**config.mk**
```make
export PLATFORM = ihp-sg13g2
export DESIGN_NAME = st_deframer
export DESIGN_NICKNAME = d
export VERILOG_FILES = /design/src/rtl/st_deframer.sv
export SDC_FILE = /design/constraint.sdc
export NUM_CORES = 1
export LEC_CHECK = 0
export BUFFER_PORTS_ARGS = -buffer_cell sg13g2_buf_2
export CAP_MARGIN = 20
export CORE_MARGIN = 22
export CORE_UTILIZATION = 61
export DETAILED_ROUTE_END_ITERATION = 7
export PLACE_DENSITY = 0.86
export SLEW_MARGIN = 15
export SYNTH_ARGS = -nofsm -noshare
export SYNTH_HDL_FRONTEND = slang
export SYNTH_SLANG_ARGS = --single-unit
```
**constraint.sdc**
```tcl
create_clock -name c4 -period 3.15 [get_ports c4]
set_input_delay 0.63 -clock c4 [delete_from_list [all_inputs] [get_ports c4]]
set_output_delay 0.63 -clock c4 [all_outputs]
set_load 0.01 [all_outputs]
```
**src/rtl/st_deframer.sv**
```systemverilog
// TDM receive deframer: qualifies f0 frame alignment (HUNT/CHECK/LOCK) and
// releases one parallel byte per channel, tagged with its channel number, while locked.
module st_deframer #(
  parameter int CH_NUM   = 32,
  parameter int MISS_MAX = 2
) (
  input  logic                      c4,
  input  logic                      rst,
  input  logic                      f0,
  input  logic                      clk_en1,
  input  logic                      sd,
  output logic [7:0]                data_out,
  output logic [$clog2(CH_NUM)-1:0] ch_out,
  output logic                      data_vld,
  output logic                      frame_start,
  output logic                      locked,
  output logic                      frame_err
);

  localparam int BPF = CH_NUM * 8;
  localparam int BW  = $clog2(BPF);
  localparam int MW  = $clog2(MISS_MAX + 1);
  localparam logic [BW-1:0] LAST_BIT = BW'(BPF - 1);

  localparam logic [1:0] HUNT  = 2'd0;
  localparam logic [1:0] CHECK = 2'd1;
  localparam logic [1:0] LOCK  = 2'd2;

  logic          f0_q;
  logic          fe;
  logic [BW-1:0] bcnt_reg;
  logic          pend_reg;
  logic [6:0]    sh_reg;
  logic [1:0]    state_reg, state_next;
  logic [MW-1:0] miss_reg, miss_next;
  logic          err_next;

  logic [BW-1:0] samp_idx;
  logic [BW-1:0] bcnt_eff;
  logic          pend_eff;
  logic          wrap;
  logic          on_time;
  logic          byte_done;

  assign fe = ~f0 & f0_q;

  // pend_reg marks a realignment: the next enable samples bit 0 regardless of bcnt.
  assign samp_idx  = pend_reg ? '0 : ((bcnt_reg == LAST_BIT) ? '0 : bcnt_reg + BW'(1));
  assign wrap      = clk_en1 & ~pend_reg & (bcnt_reg == LAST_BIT);
  assign bcnt_eff  = clk_en1 ? samp_idx : bcnt_reg;
  assign pend_eff  = pend_reg & ~clk_en1;
  assign on_time   = fe & ~pend_eff & (bcnt_eff == LAST_BIT);
  assign byte_done = clk_en1 & (samp_idx[2:0] == 3'd7);

  always_comb begin
    state_next = state_reg;
    miss_next  = miss_reg;
    err_next   = 1'b0;
    case (state_reg)
      HUNT: begin
        if (fe) state_next = CHECK;
      end
      CHECK: begin
        if (fe) begin
          if (on_time) begin
            state_next = LOCK;
            miss_next  = '0;
          end
        end else if (wrap) begin
          state_next = HUNT;
        end
      end
      LOCK: begin
        if (fe && on_time) begin
          miss_next = '0;
        end else if (fe || wrap) begin
          err_next  = 1'b1;
          miss_next = miss_reg + MW'(1);
        end
        if (miss_next >= MW'(MISS_MAX)) state_next = HUNT;
      end
      default: state_next = HUNT;
    endcase
  end

  always_ff @(posedge c4 or posedge rst) begin
    if (rst) begin
      f0_q      <= 1'b1;
      bcnt_reg  <= '0;
      pend_reg  <= 1'b0;
      sh_reg    <= '0;
      state_reg <= HUNT;
      miss_reg  <= '0;
    end else begin
      f0_q <= f0;
      if (clk_en1) begin
        sh_reg   <= {sh_reg[5:0], sd};
        bcnt_reg <= samp_idx;
        pend_reg <= 1'b0;
      end
      // The same-cycle enable has already finished the old bit; realign afterwards.
      if (fe) pend_reg <= 1'b1;
      state_reg <= state_next;
      miss_reg  <= miss_next;
    end
  end

  always_ff @(posedge c4 or posedge rst) begin
    if (rst) begin
      data_out    <= '0;
      ch_out      <= '0;
      data_vld    <= 1'b0;
      frame_start <= 1'b0;
      locked      <= 1'b0;
      frame_err   <= 1'b0;
    end else begin
      data_vld    <= 1'b0;
      frame_start <= 1'b0;
      frame_err   <= err_next;
      locked      <= (state_reg == LOCK);
      // Gated on the current state, so a byte finishing on the exit cycle still goes out.
      if (state_reg == LOCK && byte_done) begin
        data_vld <= 1'b1;
        data_out <= {sh_reg, sd};
        ch_out   <= samp_idx[BW-1:3];
      end
      if (state_reg == LOCK && clk_en1 && samp_idx == '0) frame_start <= 1'b1;
    end
  end

endmodule

```
**ihp-sg13g2_excerpts/config.mk**
```make
# Some lines of ihp-sg13g2/config.mk
# A value set with ?= is a default, which the design's own settings replace.
export DONT_USE_CELLS += \
sg13g2_lgcp_1 \
sg13g2_sighold \
sg13g2_slgcp_1 \
sg13g2_dfrbp_2
export IO_PLACER_V ?= Metal2
export IO_PLACER_H ?= Metal3
export CORE_MARGIN ?= 17.5
export PLACE_DENSITY ?= 0.65
export MIN_ROUTING_LAYER    ?= Metal2
export MAX_ROUTING_LAYER    ?= Metal5
```
**ihp-sg13g2_excerpts/tech.lef**
```lef
# Some lines of ihp-sg13g2/lef/sg13g2_tech.lef
LAYER Metal1
  TYPE ROUTING ;
  DIRECTION HORIZONTAL ;
  PITCH 0.42 ;
  WIDTH 0.16 ;
END Metal1
LAYER Metal2
  TYPE ROUTING ;
  DIRECTION VERTICAL ;
  PITCH 0.48 ;
  WIDTH 0.20 ;
END Metal2
LAYER Metal3
  TYPE ROUTING ;
  DIRECTION HORIZONTAL ;
  PITCH 0.42 ;
  WIDTH 0.20 ;
END Metal3
LAYER Metal4
  TYPE ROUTING ;
  DIRECTION VERTICAL ;
  PITCH 0.48 ;
  WIDTH 0.20 ;
END Metal4
LAYER Metal5
  TYPE ROUTING ;
  DIRECTION HORIZONTAL ;
  PITCH 0.42 ;
  WIDTH 0.20 ;
END Metal5
# Some lines of ihp-sg13g2/lef/sg13g2_stdcell.lef
SITE CoreSite
  CLASS CORE ;
  SIZE 0.48 BY 3.78 ;
END CoreSite
```
**ihp-sg13g2_excerpts/setRC.tcl**
```tcl
# Some lines of ihp-sg13g2/setRC.tcl
# kohm/um and pF/um, for estimates until the routed wires are extracted.
set_layer_rc -layer Metal2 -resistance 2.53519E-03 -capacitance 1.69121E-04
set_layer_rc -layer Metal3 -resistance 1.54329E-03 -capacitance 1.82832E-04
set_layer_rc -layer Metal4 -resistance 6.31424E-04 -capacitance 1.66454E-04
set_layer_rc -layer Metal5 -resistance 6.84051E-04 -capacitance 8.57431E-05
set_wire_rc -signal -resistance 2.07259E-03 -capacitance 1.73072E-04
set_wire_rc -clock -resistance 2.48603E-03 -capacitance 1.44812E-04
```
**ihp-sg13g2_excerpts/cells.lib**
```liberty
/* An excerpt, not the whole library; the values are those that the flow read. It holds, for a
   selection of cell families, the type with the most total area after synthesis of run 1. It also
   covers part of the worst setup path after layout of run 1. Delay tables are given for some arcs
   of that path, cut to the rows and columns near its slews and loads. Where several tables fit an
   arc's edges, the slowest sets its delay; tables that set no delay on this path are left out.
   Further tables are examples, with their first few index points only. Other cells, attributes and
   tables are omitted. */
/* ihp-sg13g2/lib/sg13g2_stdcell_typ_1p20V_25C.lib */
library (sg13g2_stdcell_typ_1p20V_25C) {
  delay_model : table_lookup;
  capacitive_load_unit (1,pf);
  leakage_power_unit : "1pW";
  time_unit : "1ns";
  voltage_unit : "1V";
  nom_temperature : 25;
  nom_voltage : 1.2;
  operating_conditions (sg13g2_stdcell_typ_1p20V_25C) {
    process : 1;
    temperature : 25;
    voltage : 1.2;
  }
  power_lut_template (POWER_7x7ds1) {
    variable_1 : input_transition_time;
    variable_2 : total_output_net_capacitance;
  }
  lu_table_template (TIMING_DELAY_7x7ds1) {
    variable_1 : input_net_transition;
    variable_2 : total_output_net_capacitance;
  }
  power_lut_template (passive_POWER_7x1ds1) {
    variable_1 : input_transition_time;
  }
  cell (sg13g2_buf_1) {
    area : 7.2576;
    pin (X) {
      direction : "output";
      function : "A";
      timing () {
        related_pin : "A";
        timing_sense : positive_unate;
        timing_type : combinational;
        cell_rise (TIMING_DELAY_7x7ds1) {
          index_1 ("0.0966, 0.174, 0.3294");
          index_2 ("0.039, 0.0648, 0.108");
          values ( \
            "0.192875, 0.26469, 0.385024", \
            "0.214343, 0.286279, 0.406452", \
            "0.246186, 0.317797, 0.437829" \
          );
        }
      }
    }
    pin (A) {
      direction : "input";
      capacitance : 0.00226339;
      rise_capacitance : 0.00229273;
      fall_capacitance : 0.00223405;
    }
  }
  cell (sg13g2_buf_2) {
    area : 9.072;
    pin (X) {
      direction : "output";
      function : "A";
      timing () {
        related_pin : "A";
        timing_sense : positive_unate;
        timing_type : combinational;
        cell_rise (TIMING_DELAY_7x7ds1) {
          index_1 ("0.0186, 0.0966");
          index_2 ("0.001, 0.0468");
          values ( \
            "0.0560683, 0.126202", \
            "0.0935084, 0.164723" \
          );
        }
      }
    }
    pin (A) {
      direction : "input";
      capacitance : 0.00261926;
      rise_capacitance : 0.002663;
      fall_capacitance : 0.00257552;
    }
  }
  cell (sg13g2_dfrbpq_1) {
    area : 48.9888;
    cell_leakage_power : 510.516;
    pin (Q) {
      direction : "output";
      function : "IQ";
    }
    pin (CLK) {
      direction : "input";
      capacitance : 0.00276968;
      rise_capacitance : 0.00296935;
      fall_capacitance : 0.00253673;
      internal_power () {
        rise_power (passive_POWER_7x1ds1) {
          index_1 ("0.0186, 0.0966, 0.174");
          values ( \
            "0.0110468, 0.0106605, 0.0106869" \
          );
        }
      }
    }
    pin (D) {
      direction : "input";
      capacitance : 0.00141962;
      rise_capacitance : 0.00140953;
      fall_capacitance : 0.00142972;
    }
    pin (RESET_B) {
      direction : "input";
      capacitance : 0.00508666;
      rise_capacitance : 0.00509659;
      fall_capacitance : 0.00507838;
    }
    ff (IQ,IQN) {
      clear : "RESET_B'";
      clocked_on : "CLK";
      next_state : "D";
    }
  }
  cell (sg13g2_mux2_1) {
    area : 18.144;
    cell_leakage_power : 246.339;
    pin (X) {
      direction : "output";
      function : "(!S*A0)+(S*A1)";
      timing () {
        related_pin : "S";
        timing_sense : negative_unate;
        timing_type : combinational;
        when : "(A0 * !A1)";
        cell_fall (TIMING_DELAY_7x7ds1) {
          index_1 ("0.0966, 0.174, 0.3294, 0.6408");
          index_2 ("0.001, 0.0234, 0.039");
          values ( \
            "0.171992, 0.237997, 0.274246", \
            "0.193266, 0.259153, 0.295551", \
            "0.223782, 0.289763, 0.326061", \
            "0.268417, 0.334422, 0.370815" \
          );
        }
      }
      internal_power () {
        related_pin : "S";
        rise_power (POWER_7x7ds1) {
          index_1 ("0.0186, 0.0966, 0.174");
          index_2 ("0.001, 0.0234, 0.039");
          values ( \
            "0.00907677, 0.00945737, 0.00948487", \
            "0.00898543, 0.00934673, 0.00940513", \
            "0.00895423, 0.00924473, 0.00930633" \
          );
        }
      }
    }
    pin (A0) {
      direction : "input";
      capacitance : 0.00278055;
      rise_capacitance : 0.00282301;
      fall_capacitance : 0.00273808;
    }
    pin (A1) {
      direction : "input";
      capacitance : 0.00288461;
      rise_capacitance : 0.0029269;
      fall_capacitance : 0.00284232;
    }
    pin (S) {
      direction : "input";
      capacitance : 0.00505031;
      rise_capacitance : 0.00509659;
      fall_capacitance : 0.00500403;
    }
  }
  cell (sg13g2_nand3_1) {
    area : 9.072;
    pin (Y) {
      direction : "output";
      function : "!(A*B*C)";
      timing () {
        related_pin : "C";
        timing_sense : negative_unate;
        timing_type : combinational;
        cell_fall (TIMING_DELAY_7x7ds1) {
          index_1 ("0.0966, 0.174, 0.3294");
          index_2 ("0.001, 0.0234, 0.039");
          values ( \
            "0.0828929, 0.223763, 0.317191", \
            "0.099889, 0.250183, 0.344842", \
            "0.123249, 0.295429, 0.395541" \
          );
        }
      }
    }
    pin (A) {
      direction : "input";
      capacitance : 0.00287977;
      rise_capacitance : 0.00291574;
      fall_capacitance : 0.0028438;
    }
    pin (B) {
      direction : "input";
      capacitance : 0.00300949;
      rise_capacitance : 0.00311491;
      fall_capacitance : 0.00290407;
    }
    pin (C) {
      direction : "input";
      capacitance : 0.00297917;
      rise_capacitance : 0.00310025;
      fall_capacitance : 0.00285809;
    }
  }
  cell (sg13g2_nor2_1) {
    area : 7.2576;
    cell_leakage_power : 82.9235;
    pin (Y) {
      direction : "output";
      function : "!(A+B)";
    }
    pin (A) {
      direction : "input";
      capacitance : 0.00304068;
      rise_capacitance : 0.00301218;
      fall_capacitance : 0.00306918;
    }
    pin (B) {
      direction : "input";
      capacitance : 0.00291906;
      rise_capacitance : 0.00299277;
      fall_capacitance : 0.00284534;
    }
  }
  cell (sg13g2_nor2b_1) {
    area : 9.072;
    pin (Y) {
      direction : "output";
      function : "!(A+!B_N)";
      timing () {
        related_pin : "B_N";
        timing_sense : positive_unate;
        timing_type : combinational;
        cell_rise (TIMING_DELAY_7x7ds1) {
          index_1 ("0.0186, 0.0966, 0.174");
          index_2 ("0.001, 0.0234");
          values ( \
            "0.0718906, 0.203199", \
            "0.105429, 0.236985", \
            "0.126989, 0.258726" \
          );
        }
      }
    }
    pin (A) {
      direction : "input";
      capacitance : 0.00292348;
      rise_capacitance : 0.00299738;
      fall_capacitance : 0.00284958;
    }
    pin (B_N) {
      direction : "input";
      capacitance : 0.00226593;
      rise_capacitance : 0.00229613;
      fall_capacitance : 0.00223574;
    }
  }
  cell (sg13g2_nor3_2) {
    area : 16.3296;
    pin (Y) {
      direction : "output";
      function : "!(A+B+C)";
      timing () {
        related_pin : "B";
        timing_sense : negative_unate;
        timing_type : combinational;
        cell_rise (TIMING_DELAY_7x7ds1) {
          index_1 ("0.0186, 0.0966");
          index_2 ("0.001, 0.0468, 0.078");
          values ( \
            "0.0646975, 0.269395, 0.406645", \
            "0.0892436, 0.298488, 0.43628" \
          );
        }
      }
    }
    pin (A) {
      direction : "input";
      capacitance : 0.00575969;
      rise_capacitance : 0.00569391;
      fall_capacitance : 0.00582547;
    }
    pin (B) {
      direction : "input";
      capacitance : 0.0057518;
      rise_capacitance : 0.00575015;
      fall_capacitance : 0.00575344;
    }
    pin (C) {
      direction : "input";
      capacitance : 0.00557185;
      rise_capacitance : 0.00574315;
      fall_capacitance : 0.00540054;
    }
  }
}
```
# --- After elaboration in Yosys (flattened, before gate mapping) ---
# Index checks and enable logic that the tools add are counted.
# W data, S select, Z words.
word_totals:
  register_bits: 38
  inputBits: 5
  word_cells: 70
op_classes:
  n_addsub: 2
  n_lt_le_gt_ge: 1
  n_eq_ne: 11
  mux: 22
  n_bitwise: 11
  reduce_logical: 11
op_table:
  columns: ["cell", "count"]
  rows:
  - ["$mux W8", 3]
  - ["$mux W2", 10]
  - ["$eq A8 B8 Y1 const B", 2]
  - ["$add A8 B1 Y8 const B", 1]
  - ["$logic_not A8 Y1", 1]
  - ["$ne A2 B2 Y1 const B", 4]
  - ["$and A1 B1 Y1", 7]
  - ["$mux W1", 7]
  - ["$ne A3 B3 Y1 const B", 2]
  - ["$pmux W2 S3", 1]
  - ["$logic_and A1 B1 Y1", 4]
  - ["$not A1 Y1", 4]
  - ["$pmux W2 S2", 1]
  - ["$reduce_and A4 Y1", 1]
  - ["$reduce_bool A2 Y1", 2]
  - ["$eq A3 B3 Y1 const B", 1]
  - ["$reduce_and A3 Y1", 1]
  - ["$add A2 B1 Y2 const B", 1]
  - ["$eq A2 B1 Y1 const B", 1]
  - ["$eq A2 B2 Y1 const B", 1]
  - ["$ge A2 B2 Y1 const B", 1]
  - ["$logic_not A2 Y1", 1]
  - ["$logic_or A1 B1 Y1", 1]

# --- Longest topological paths before layout ---
# Gate-level depths: netlist of run 1.
logic_depth:
  word_depth: 12
  ltp_mapped: 7
  depth_no_buf: 6

# --- Worst setup path after synthesis of run 1 ---
# OpenSTA, ideal clock, no wires.
synth_timing:
  kind: "input to register"
  start: "input clk_en1"
  end: "register ch_out[4]"
  setup_time_ns: 0.122
  arrival_time_ns: 1.535
  required_ns: 3.028
  path_slack_ns: 1.493
  path_stages: 6
  path_buffers: 2
  cell_sequence: "buf_4 > nor2b_1 > nand3_1 > nor3_2 > buf_4 > mux2_1"
synth_via:
  elab_chain_cells: 2
synth_lines:
  columns: ["item", "line", "rtl"]
  rows:
  - ["start, declared", "10", "input logic clk_en1,"]
  - ["$and A1 B1 Y1", "53", "assign byte_done = clk_en1 & (samp_idx[2:0] == 3'd7);"]
  - ["$logic_and A1 B1 Y1", "122", "if (state_reg == LOCK && byte_done) begin"]
  - ["end signal, assigned", "125", "ch_out <= samp_idx[BW-1:3];"]
  - ["end, declared", "13", "output logic [$clog2(CH_NUM)-1:0] ch_out,"]
# Every way passes these cells.
# A chain may end at the register's enable or synchronous reset.

# --- Worst setup path after layout of run 1 ---
layout_timing:
  start: "input clk_en1"
  end: "register data_out[2]"
layout_via:
  elab_chain_cells: 2
layout_lines:
  columns: ["item", "line", "rtl"]
  rows:
  - ["$and A1 B1 Y1", "53", null]
  - ["$logic_and A1 B1 Y1", "122", null]
  - ["end signal, assigned", "124", "data_out <= {sh_reg, sd};"]
  - ["end, declared", "12", "output logic [7:0] data_out,"]
# Every way passes these cells.

# --- The excerpt's cells in the synthesized netlist of run 1 ---
synth_cells_by_type:
  columns: ["cell_type", "count", "area_um2"]
  rows:
  - ["dfrbpq_1", 38, 1861.6]
  - ["mux2_1", 20, 362.9]
  - ["nor2_1", 9, 65.3]
  - ["nand3_1", 6, 54.4]
  - ["nor2b_1", 4, 36.3]
  - ["nor3_2", 2, 32.7]
  - ["buf_2", 1, 9.1]
  - ["other types (21)", 68, 722.1]
  - ["total", 148, 3144.3]

# --- Worst setup path after layout of run 1, arc by arc ---
# Extracted parasitics: loads include the wires, and delays are computed at the effective capacitance, not at the whole load.
layout_launch:
  kind: "input to register"
  input_arrival_ns: 0.6300
layout_path_arcs:
  columns: ["cell_type", "pins", "edge_in_out", "wire_delay_in_ns", "input_transition_ns", "load_cap_pF", "arc_delay_ns"]
  rows:
  - ["buf_2", "A -> X", "rise -> rise", 0.0001, 0.0002, 0.0281, 0.0884]
  - ["nor2b_1", "B_N -> Y", "rise -> rise", 0.0002, 0.0659, 0.0150, 0.1744]
  - ["nand3_1", "C -> Y", "rise -> fall", 0.0001, 0.1477, 0.0073, 0.1354]
  - ["nor3_2", "B -> Y", "fall -> rise", 0.0001, 0.0959, 0.0414, 0.2731]
  - ["buf_1", "A -> X", "rise -> rise", 0.0006, 0.3019, 0.0477, 0.2644]
  - ["mux2_1", "S -> X", "rise -> fall", 0.0005, 0.1995, 0.0064, 0.2141]
layout_capture:
  arrival_time_ns: 1.7813
  required_ns: 3.2480
  path_slack_ns: 1.4668

==> flow_summary.ini, run 1 <==
[place]
gp_congestion = 0.515
numPortBuffers = 21
dpl_worst_slack_ns = 1.24
hpwl_um = 3600
dp.cells = 174

[clock_tree]
worstSkewPairLatency_ns = 0.22
cts_root_buf = buf_4
cts_made_buffers = 9
cts_resized = 0
htreeDepth = 3
cts_tree = built
cts_sinks = 38
clockBufferDepth = 2
ctsHoldBuffers = 0
clk_pin_slew_ns = 0.04
postCtsSetupBuffers = 0

[sta]
fmax_mhz = 594
period_needed_ns = 1.68
setup_violations = 0
period_share_pct = 53.4
drv_fanout = 0
slew_headroom_pct = 87.0
fin_skew_ns = 0.00622
slew_viol_final = 0
hold_viol_final = 0
fin_tns_setup_ns = 0
rsz0062_at_grt = no
setup_ws_ns = 1.47
tightest_slew_ns = 0.325

[critical_path]
cp_data_required_time_ns = 3.25
crit_fanout = 8
worstSetupStartpointType = primary input
path_class = primary input to flip-flop
end_kind = flip-flop
cp.arrival_ns = 1.78

[logic_synthesis]
synthDistinctLibCells = 28
synth_warnings = 1
syn_area_um2 = 3140
synth_cells = 148
avgSynthCellArea_um2 = 21.2
synth_ff_type = dfrbpq_1
seq_area_frac_synth_pct = 59.2
syn_nets = 153
ys_seq_elements = 38

[hold_path]
hp-class = flip-flop to flip-flop

[die]
fp.dieW_um = 116
core_area_um2 = 4870
start_util_pct = 64.6
ios = 22
row_count = 18
n_tap_cell = 0
die_h_um = 116
dieArea_um2 = 13400

[route]
routedWlPerCell_um = 25.4
drt_iter0_markers = 83
routed_wl_um = 4700
route.metal4.wl_um = 113
drcViolationCount = 0
via_count = 1209
drtAntennaViolNets = 0
via_per_inst = 6.54
wl_metal2_um = 2560
firstDrtPassIters = 4
wl_metal3_um = 2010

[power]
vdd_drop_max_uv = 1200
p_total_mw = 1.07
leakagePower_nw = 107
power_density_nw_per_um2 = 306

[global_route]
grt_pass1_wl_um = 7710
grt_max_degree = 9
track_usage_pct = 5.18
grt_pass1_vias = 1201
overflow = 0
antenna_found_initial = 0

[final_layout]
nets = 190
layout-drive-gt1-share_pct = 20.0
area_growth_pct = 11.2
final_cells = 185
num_antenna_cells = 0

[flow_run]
drv_cap = 0

[outcome]
run_status = complete, no violations
==> cells by family (layout without fill, tap and decap cells) <==
group                  count (synthesis)  in the layout  share of synthesized area [%]
buffers and inverters                 12             49                           2.83
XOR/XNOR                               6              6                           2.77
AND/OR/NAND/NOR                       48             48                           15.2
AO/OA/AOI/OAI                         23             23                           7.85
multiplexers                          21             21                           12.2
flip-flops                            38             38                           59.2
==> cells in the final DEF, fill, tap and decap left out, types with 2 or more instances in the layout <==
cell type	count
and2_1	2
nand2_1	4
nand2b_1	5
a21o_1	5
mux2_1	20
buf_1	8
xor2_1	3
o21ai_1	7
a221oi_1	3
buf_2	21
nand3_1	6
nor2b_1	4
nor3_2	2
or4_1	2
nor2_1	9
dfrbpq_1	38
buf_4	9
nor3_1	6
nor4_2	2
nand4_1	2
and3_1	2
a22oi_1	2
inv_1	10
a21oi_1	6
xnor2_1	3
==> power breakdown <==
| group | total (mW) | internal (mW) | switching [mW] |
|---|---|---|---|
| Clock | 0.209 | 0.106 | 0.102 |
| Sequential | 0.769 | 0.722 | 0.0469 |
| Combinational | 0.0925 | 0.0459 | 0.0466 |
| Total | 1.07 | 0.874 | 0.196 |
==> per-layer routing <==
| layer | up-vias | share of wire, % | GRT usage [%] |
|---|---|---|---|
| Metal2 | 549 | 55 | 13.6 |
| Metal3 | 22 | 43 | 7.84 |
| Metal5 | - | 0.34 | 0 |
| Metal4 | 2 | 2.4 | 0 |
| Metal1 | 636 | - | - |
==> cell usage after synthesis, types with 4 or more instances <==
master	count	area [um^2]
a21oi_1	6	54.4
dfrbpq_1	38	1860
nor3_1	6	54.4
nor2b_1	4	36.3
nand2_1	4	29.0
nand3_1	6	54.4
inv_1	8	43.5
mux2_1	20	363
o21ai_1	7	63.5
nor2_1	9	65.3
a21o_1	5	63.5
nand2b_1	5	45.4
==> per-stage QoR <==
| step | util (%) | hold WS, ns | instance area (um^2) |
|---|---|---|---|
| floorplan | - | 0.299 | 3140 |
| global placement | 68.9 | 0.309 | 3350 |
| detailed placement | 68.9 | 0.309 | 3350 |
| CTS | 71.8 | 0.320 | 3500 |
| global route | 71.8 | 0.326 | 3500 |
| finish | 71.8 | 0.318 | 3500 |
==> cell type report <==
cell class	count	area [um^2]
sequential	38	1860
fill	207	1370
multi-input combinational	98	1190
timing repair buffer	29	249
clock buffer	9	131
inverter	9	50.8
clock inverter	2	10.9
==> worst paths after layout <==
kind	cells past startpoint	slack, ns	endpoint	startpoint
max	6	1.47	data_out[2]$_DFFE_PP0P_	clk_en1
min	1	0.32	data_out[0]$_DFFE_PP0P_	data_out[0]$_DFFE_PP0P_
max reg2reg	7	1.55	state_reg[0]$_DFFE_PP0P_	pend_reg$_DFFE_PP0P_
min reg2reg	1	0.32	data_out[0]$_DFFE_PP0P_	data_out[0]$_DFFE_PP0P_
max in group asynchronous	4	1.94	ch_out[2]$_DFFE_PP0P_	rst
min in group asynchronous	2	0.70	frame_err$_DFF_PP0_	rst
==> worst max-delay path, stage by stage <==
cell and delay, ns:
buf_2 0.09, nor2b_1 0.17, nand3_1 0.14, nor3_2 0.27
buf_1 0.26, mux2_1 0.21
(Power assumes the default switching activity.)
==> run 2, diff against run 1 <==
- CORE_UTILIZATION: 61 -> 51
- PLACE_DENSITY: 0.86 -> 0.77
- clock period: 3.15 -> 1.5 ns (I/O delays scaled with it)
==> run 2 against run 1 <==
Against the previous run: critical path depth unchanged; sequential power grew 110%; total power rose by 110%; clock power increased by 110%; worst hold slack got worse by 0.12 ns; non-clock buffer count increased by 7; routed wire length up 4.7%; combinational power increased by 120%; die area grew 12%; clock-buffer cell count unchanged.
==> flow_summary.ini, run 2 (synthesis results as in run 1) <==
[outcome]
run_status = complete, no violations

[clock_tree]
cts_tree = built
cts_resized = 0
clk_pin_slew_ns = 0.04
worstSkewPairLatency_ns = 0.22
clockBufferDepth = 2
postCtsSetupBuffers = 0
ctsHoldBuffers = 0
htreeDepth = 3
cts_made_buffers = 9
cts_root_buf = buf_4
cts_sinks = 38

[global_route]
grt_max_degree = 9
antenna_found_initial = 0
grt_pass1_vias = 1232
grt_pass1_wl_um = 7700
grt.metal4_usage_pct = 0
track_usage_pct = 4.63
metal2_usage_pct = 12.6
overflow = 0
use_metal3_pct = 6.69
grt_most_used_layer = Metal2

[critical_path]
critPathMaxStageDelay_ns = 0.27
end_kind = flip-flop
cp.arrival_ns = 1.52
crit_fanout = 8
regToRegStartpoint = bcnt_reg[0]$_DFF_PP0_
worstSetupStartpointType = flip-flop
crit_chain = nand4_1, nor3_1, a221oi_1, nor4_2, a21o_1, nand3_1
crit_path_top_delay_cell = dfrbpq_1
r2r-end = miss_reg[0]$_DFFE_PP0P_
r2r_slack_ns = 0.08
ff2ff_path_depth = 6
cp_data_required_time_ns = 1.60
path_class = flip-flop to flip-flop

[route]
drcViolationCount = 0
routedWlPerCell_um = 25.6
via_count = 1196
firstDrtPassIters = 4
drtAntennaViolNets = 0
drt_iter0_markers = 54
via_per_inst = 6.23
routed_wl_um = 4910

[sta]
setup_violations = 0
slew_headroom_pct = 88.4
tightest_slew_ns = 0.291
hold_viol_final = 0
period_needed_ns = 1.42
fin_tns_setup_ns = 0
rsz0062_at_grt = no
fmax_mhz = 703
period_share_pct = 94.9
whs_ns = 0.200
slew_viol_final = 0
setup_ws_ns = 0.0772
drv_fanout = 0
fin_skew_ns = 0.00629

[final_layout]
multi_input_area_um2 = 1190
final_common_cell = dfrbpq_1
fillers = 305
num_antenna_cells = 0
final_cell_mix = 38 x dfrbpq_1, 23 x buf_2, 20 x mux2_1, 13 x buf_1, 10 x inv_1
area_growth_pct = 12.9
seqCellArea_um2 = 1860
layout-drive-gt1-share_pct = 20.3
nets = 197

[place]
dpl_worst_slack_ns = 0.0579
numPortBuffers = 21
hpwl_um = 3760
gp_congestion = 0.504

[die]
start_util_pct = 53.2
ios = 22
die_h_um = 123
fp.dieW_um = 123
dieArea_um2 = 15000
n_tap_cell = 0
row_count = 20
core_area_um2 = 5910

[hold_path]
worstHoldEndpoint = f0_q$_DFF_PP1_
hp-class = primary input to flip-flop
hold_start = f0
holdPathStages = 2

[power]
leakagePower_nw = 168
p_total_mw = 2.26
vdd_drop_max_uv = 6670
power_density_nw_per_um2 = 636

[flow_run]
drv_cap = 0
==> run 2: cell types whose count changed in the layout (fill, tap and decap cells not counted) <==
cell,delta
buf_1,+5
buf_2,+2
==> run 2: area by class of cell <==
class / count / area share, %
Timing Repair Buffer: 36 / 8.53
Multi-Input combinational cell: 98 / 33.6
Clock inverter: 2 / 0.307
Clock buffer: 9 / 3.68
Inverter: 9 / 1.43
Sequential cell: 38 / 52.4
==> run 2: how the worst max path moves through the flow <==
| stage | from | end | slack (ns) | cells after the start |
|---|---|---|---|---|
| 2_1_floorplan | clk_en1 | ch_out[4]$_DFFE_PP0P_ | 0.17 | 6 |
| 3_3_place_gp | clk_en1 | data_out[2]$_DFFE_PP0P_ | 0.11 | 7 |
| 3_5_place_dp | clk_en1 | miss_reg[0]$_DFFE_PP0P_ | 0.06 | 7 |
| 4_1_cts | bcnt_reg[0]$_DFF_PP0_ | miss_reg[0]$_DFFE_PP0P_ | 0.08 | 6 |
| 5_1_grt | bcnt_reg[0]$_DFF_PP0_ | miss_reg[0]$_DFFE_PP0P_ | 0.001 | 6 |
| 6_report | bcnt_reg[0]$_DFF_PP0_ | miss_reg[0]$_DFFE_PP0P_ | 0.08 | 6 |
==> run 2: layer usage <==
metal | wire length, um | vias to the layer above
Metal4 | 68 | 0
Metal3 | 2080 | 17
Metal1 | - | 645
Metal5 | 0 | -
Metal2 | 2760 | 534
==> run 2: report_power, final <==
part,switching [mW],internal [mW]
clock network,0.220,0.224
registers,0.0988,1.52
logic,0.100,0.0994
==> run 2: worst max-delay path, delay by kind of cell, from the launching register on <==
family / cells / cell delay (ns)
flops: 1 / 0.27
compound gates: 2 / 0.29
simple gates: 4 / 0.73
==> run 2: stage by stage <==
stage	cell area, um^2	utilization, %	std cells
5_1_grt	3550	60.0	192
3_3_place_gp	3410	57.6	181
4_1_cts	3550	60.0	192
6_report	3550	60.0	192
2_1_floorplan	3140	-	148
3_5_place_dp	3410	57.6	181
==> run 3, diff against run 2 <==
- CORE_UTILIZATION: 51 -> 61
- PLACE_DENSITY: 0.77 -> 0.86
- clock period: 1.5 -> 1.64 ns (I/O delays scaled with it)
==> run 3 against run 2 <==
Against the previous run: total power fell by 8.6%; global-route usage rose by 0.63 points; utilization rose by 12 points; non-clock buffer count down 3; routed wire length up 2.0%; first-iteration DRC count up 17%; maximum frequency fell by 3.7%; clock power is 8.8% lower; sequential cell count unchanged; via count grew 3.8%; sequential power fell by 9%; final cell count shrank 1.6%; critical path type unchanged; largest cell class unchanged.
==> flow_summary.ini, run 3 (synthesis results as in run 1) <==
[critical_path]
end_kind = flip-flop
ff2ff_path_depth = 6
crit_fanout = 8
path_class = flip-flop to flip-flop
cp.arrival_ns = 1.57
worstSetupStartpointType = flip-flop
cp_data_required_time_ns = 1.73

[die]
core_area_um2 = 4870
start_util_pct = 64.6
dieArea_um2 = 13400
ios = 22
row_count = 18
die_h_um = 116
n_tap_cell = 0
fp.dieW_um = 116

[final_layout]
final_area_um2 = 3530
final_cell_mix = 38 x dfrbpq_1, 22 x buf_2, 20 x mux2_1, 11 x buf_1, 10 x inv_1
area_growth_pct = 12.2
final_common_cell = dfrbpq_1
nets = 194
num_antenna_cells = 0
layout-drive-gt1-share_pct = 20.1
fillers = 205

[clock_tree]
postCtsSetupBuffers = 0
htreeDepth = 3
clockBufferDepth = 2
cts_root_buf = buf_4
cts_made_buffers = 9
ctsHoldBuffers = 0
cts_resized = 0
cts_sinks = 38
clk_pin_slew_ns = 0.04
worstSkewPairLatency_ns = 0.22
cts_tree = built

[power]
p_switching_mw = 0.382
power_density_nw_per_um2 = 585
vdd_drop_max_uv = 4400
clkPwrFrac_pct = 19.6
p_int_mw = 1.68
leakagePower_nw = 105
pwr-share-seq_pct = 71.4
p_sw_share_pct = 18.5
p_comb_share_pct = 9.0

[hold_path]
hp-class = primary input to flip-flop
holdPathStages = 2

[place]
numPortBuffers = 21
dpl-instance-area_um2 = 3370
gp_congestion = 0.504
hpwl_um = 3870

[global_route]
grt_pass1_vias = 1255
grt_max_degree = 9
overflow = 0
antenna_found_initial = 0
grt_pass1_wl_um = 7880
track_usage_pct = 5.26

[route]
drcViolationCount = 0
drtAntennaViolNets = 0
routedWlPerCell_um = 26.5
firstDrtPassIters = 4
drt_iter0_markers = 63
via_per_inst = 6.57
via_count = 1242
routed_wl_um = 5010

[sta]
period_share_pct = 90.1
tightest_slew_ns = 0.322
fmax_mhz = 677
fin_skew_ns = 0.00443
setup_violations = 0
slew_viol_final = 0
drv_fanout = 0
fin_tns_setup_ns = 0
slew_headroom_pct = 87.2
rsz0062_at_grt = no
period_needed_ns = 1.48
hold_viol_final = 0

[flow_run]
drv_cap = 0

[outcome]
run_status = complete, no violations
[run 3: worst max-delay path, cell delays in order (launching register included)]
cell and delay (ns):
dfrbpq_1 0.27, nand3_1 0.20, nor4_2 0.17, a221oi_1 0.12
nor4_2 0.33, or4_1 0.18, nand3_1 0.08
[run 3: path summary, 6_finish.rpt]
check / startpoint / to / slack (ns)
worst max register to register: bcnt_reg[0]$_DFF_PP0_ / miss_reg[1]$_DFFE_PP0P_ / 0.16
min in group asynchronous: rst / bcnt_reg[7]$_DFF_PP0_ / 0.42
worst max-delay path: bcnt_reg[0]$_DFF_PP0_ / miss_reg[1]$_DFFE_PP0P_ / 0.16
max in group asynchronous: rst / sh_reg[5]$_DFFE_PP0P_ / 0.81
worst min-delay path: f0 / f0_q$_DFF_PP1_ / 0.23
worst min register to register: ch_out[4]$_DFFE_PP0P_ / ch_out[4]$_DFFE_PP0P_ / 0.32
[run 3: power by group through the flow]
stage	Sequential [mW]	Clock [mW]	Combinational (mW)
finish	1.47	0.404	0.187
global route	1.48	0.446	0.207
CTS	1.47	0.412	0.183
detailed placement	1.49	0	0.183
global placement	1.48	0	0.174
floorplan	1.46	0	0.146
[run 3: cell type report]
class                   instances  area, um^2  share of cell area (%)
flip-flops and latches         38        1860                    52.8
inverters                       9        50.8                    1.44
multi-input cells              98        1190                    33.8
repair buffers                 33         279                    7.92
clock inverters                 2        10.9                   0.309
clock buffers                   9         131                    3.70
[run 3: metrics by stage]
step           utilization, %  hold slack, ns  setup slack, ns  power, mW  cells
2_1_floorplan               -           0.299            0.285       1.61    148
3_3_place_gp             69.3           0.307            0.190       1.66    176
3_5_place_dp             69.3           0.309           0.0365       1.67    176
4_1_cts                  72.2           0.233           0.0548       2.07    187
5_1_grt                  72.5           0.221           0.0760       2.14    189
6_report                 72.5           0.233            0.163       2.06    189
[run 3: metal layers]
layer,share of wire (%),wire [um],GRT usage (%),vias to the layer above
Metal5,0,0,0,-
Metal3,42,2080,7.55,31
Metal4,3.5,175,0,0
Metal2,55,2750,14.4,572
Metal1,-,-,-,639
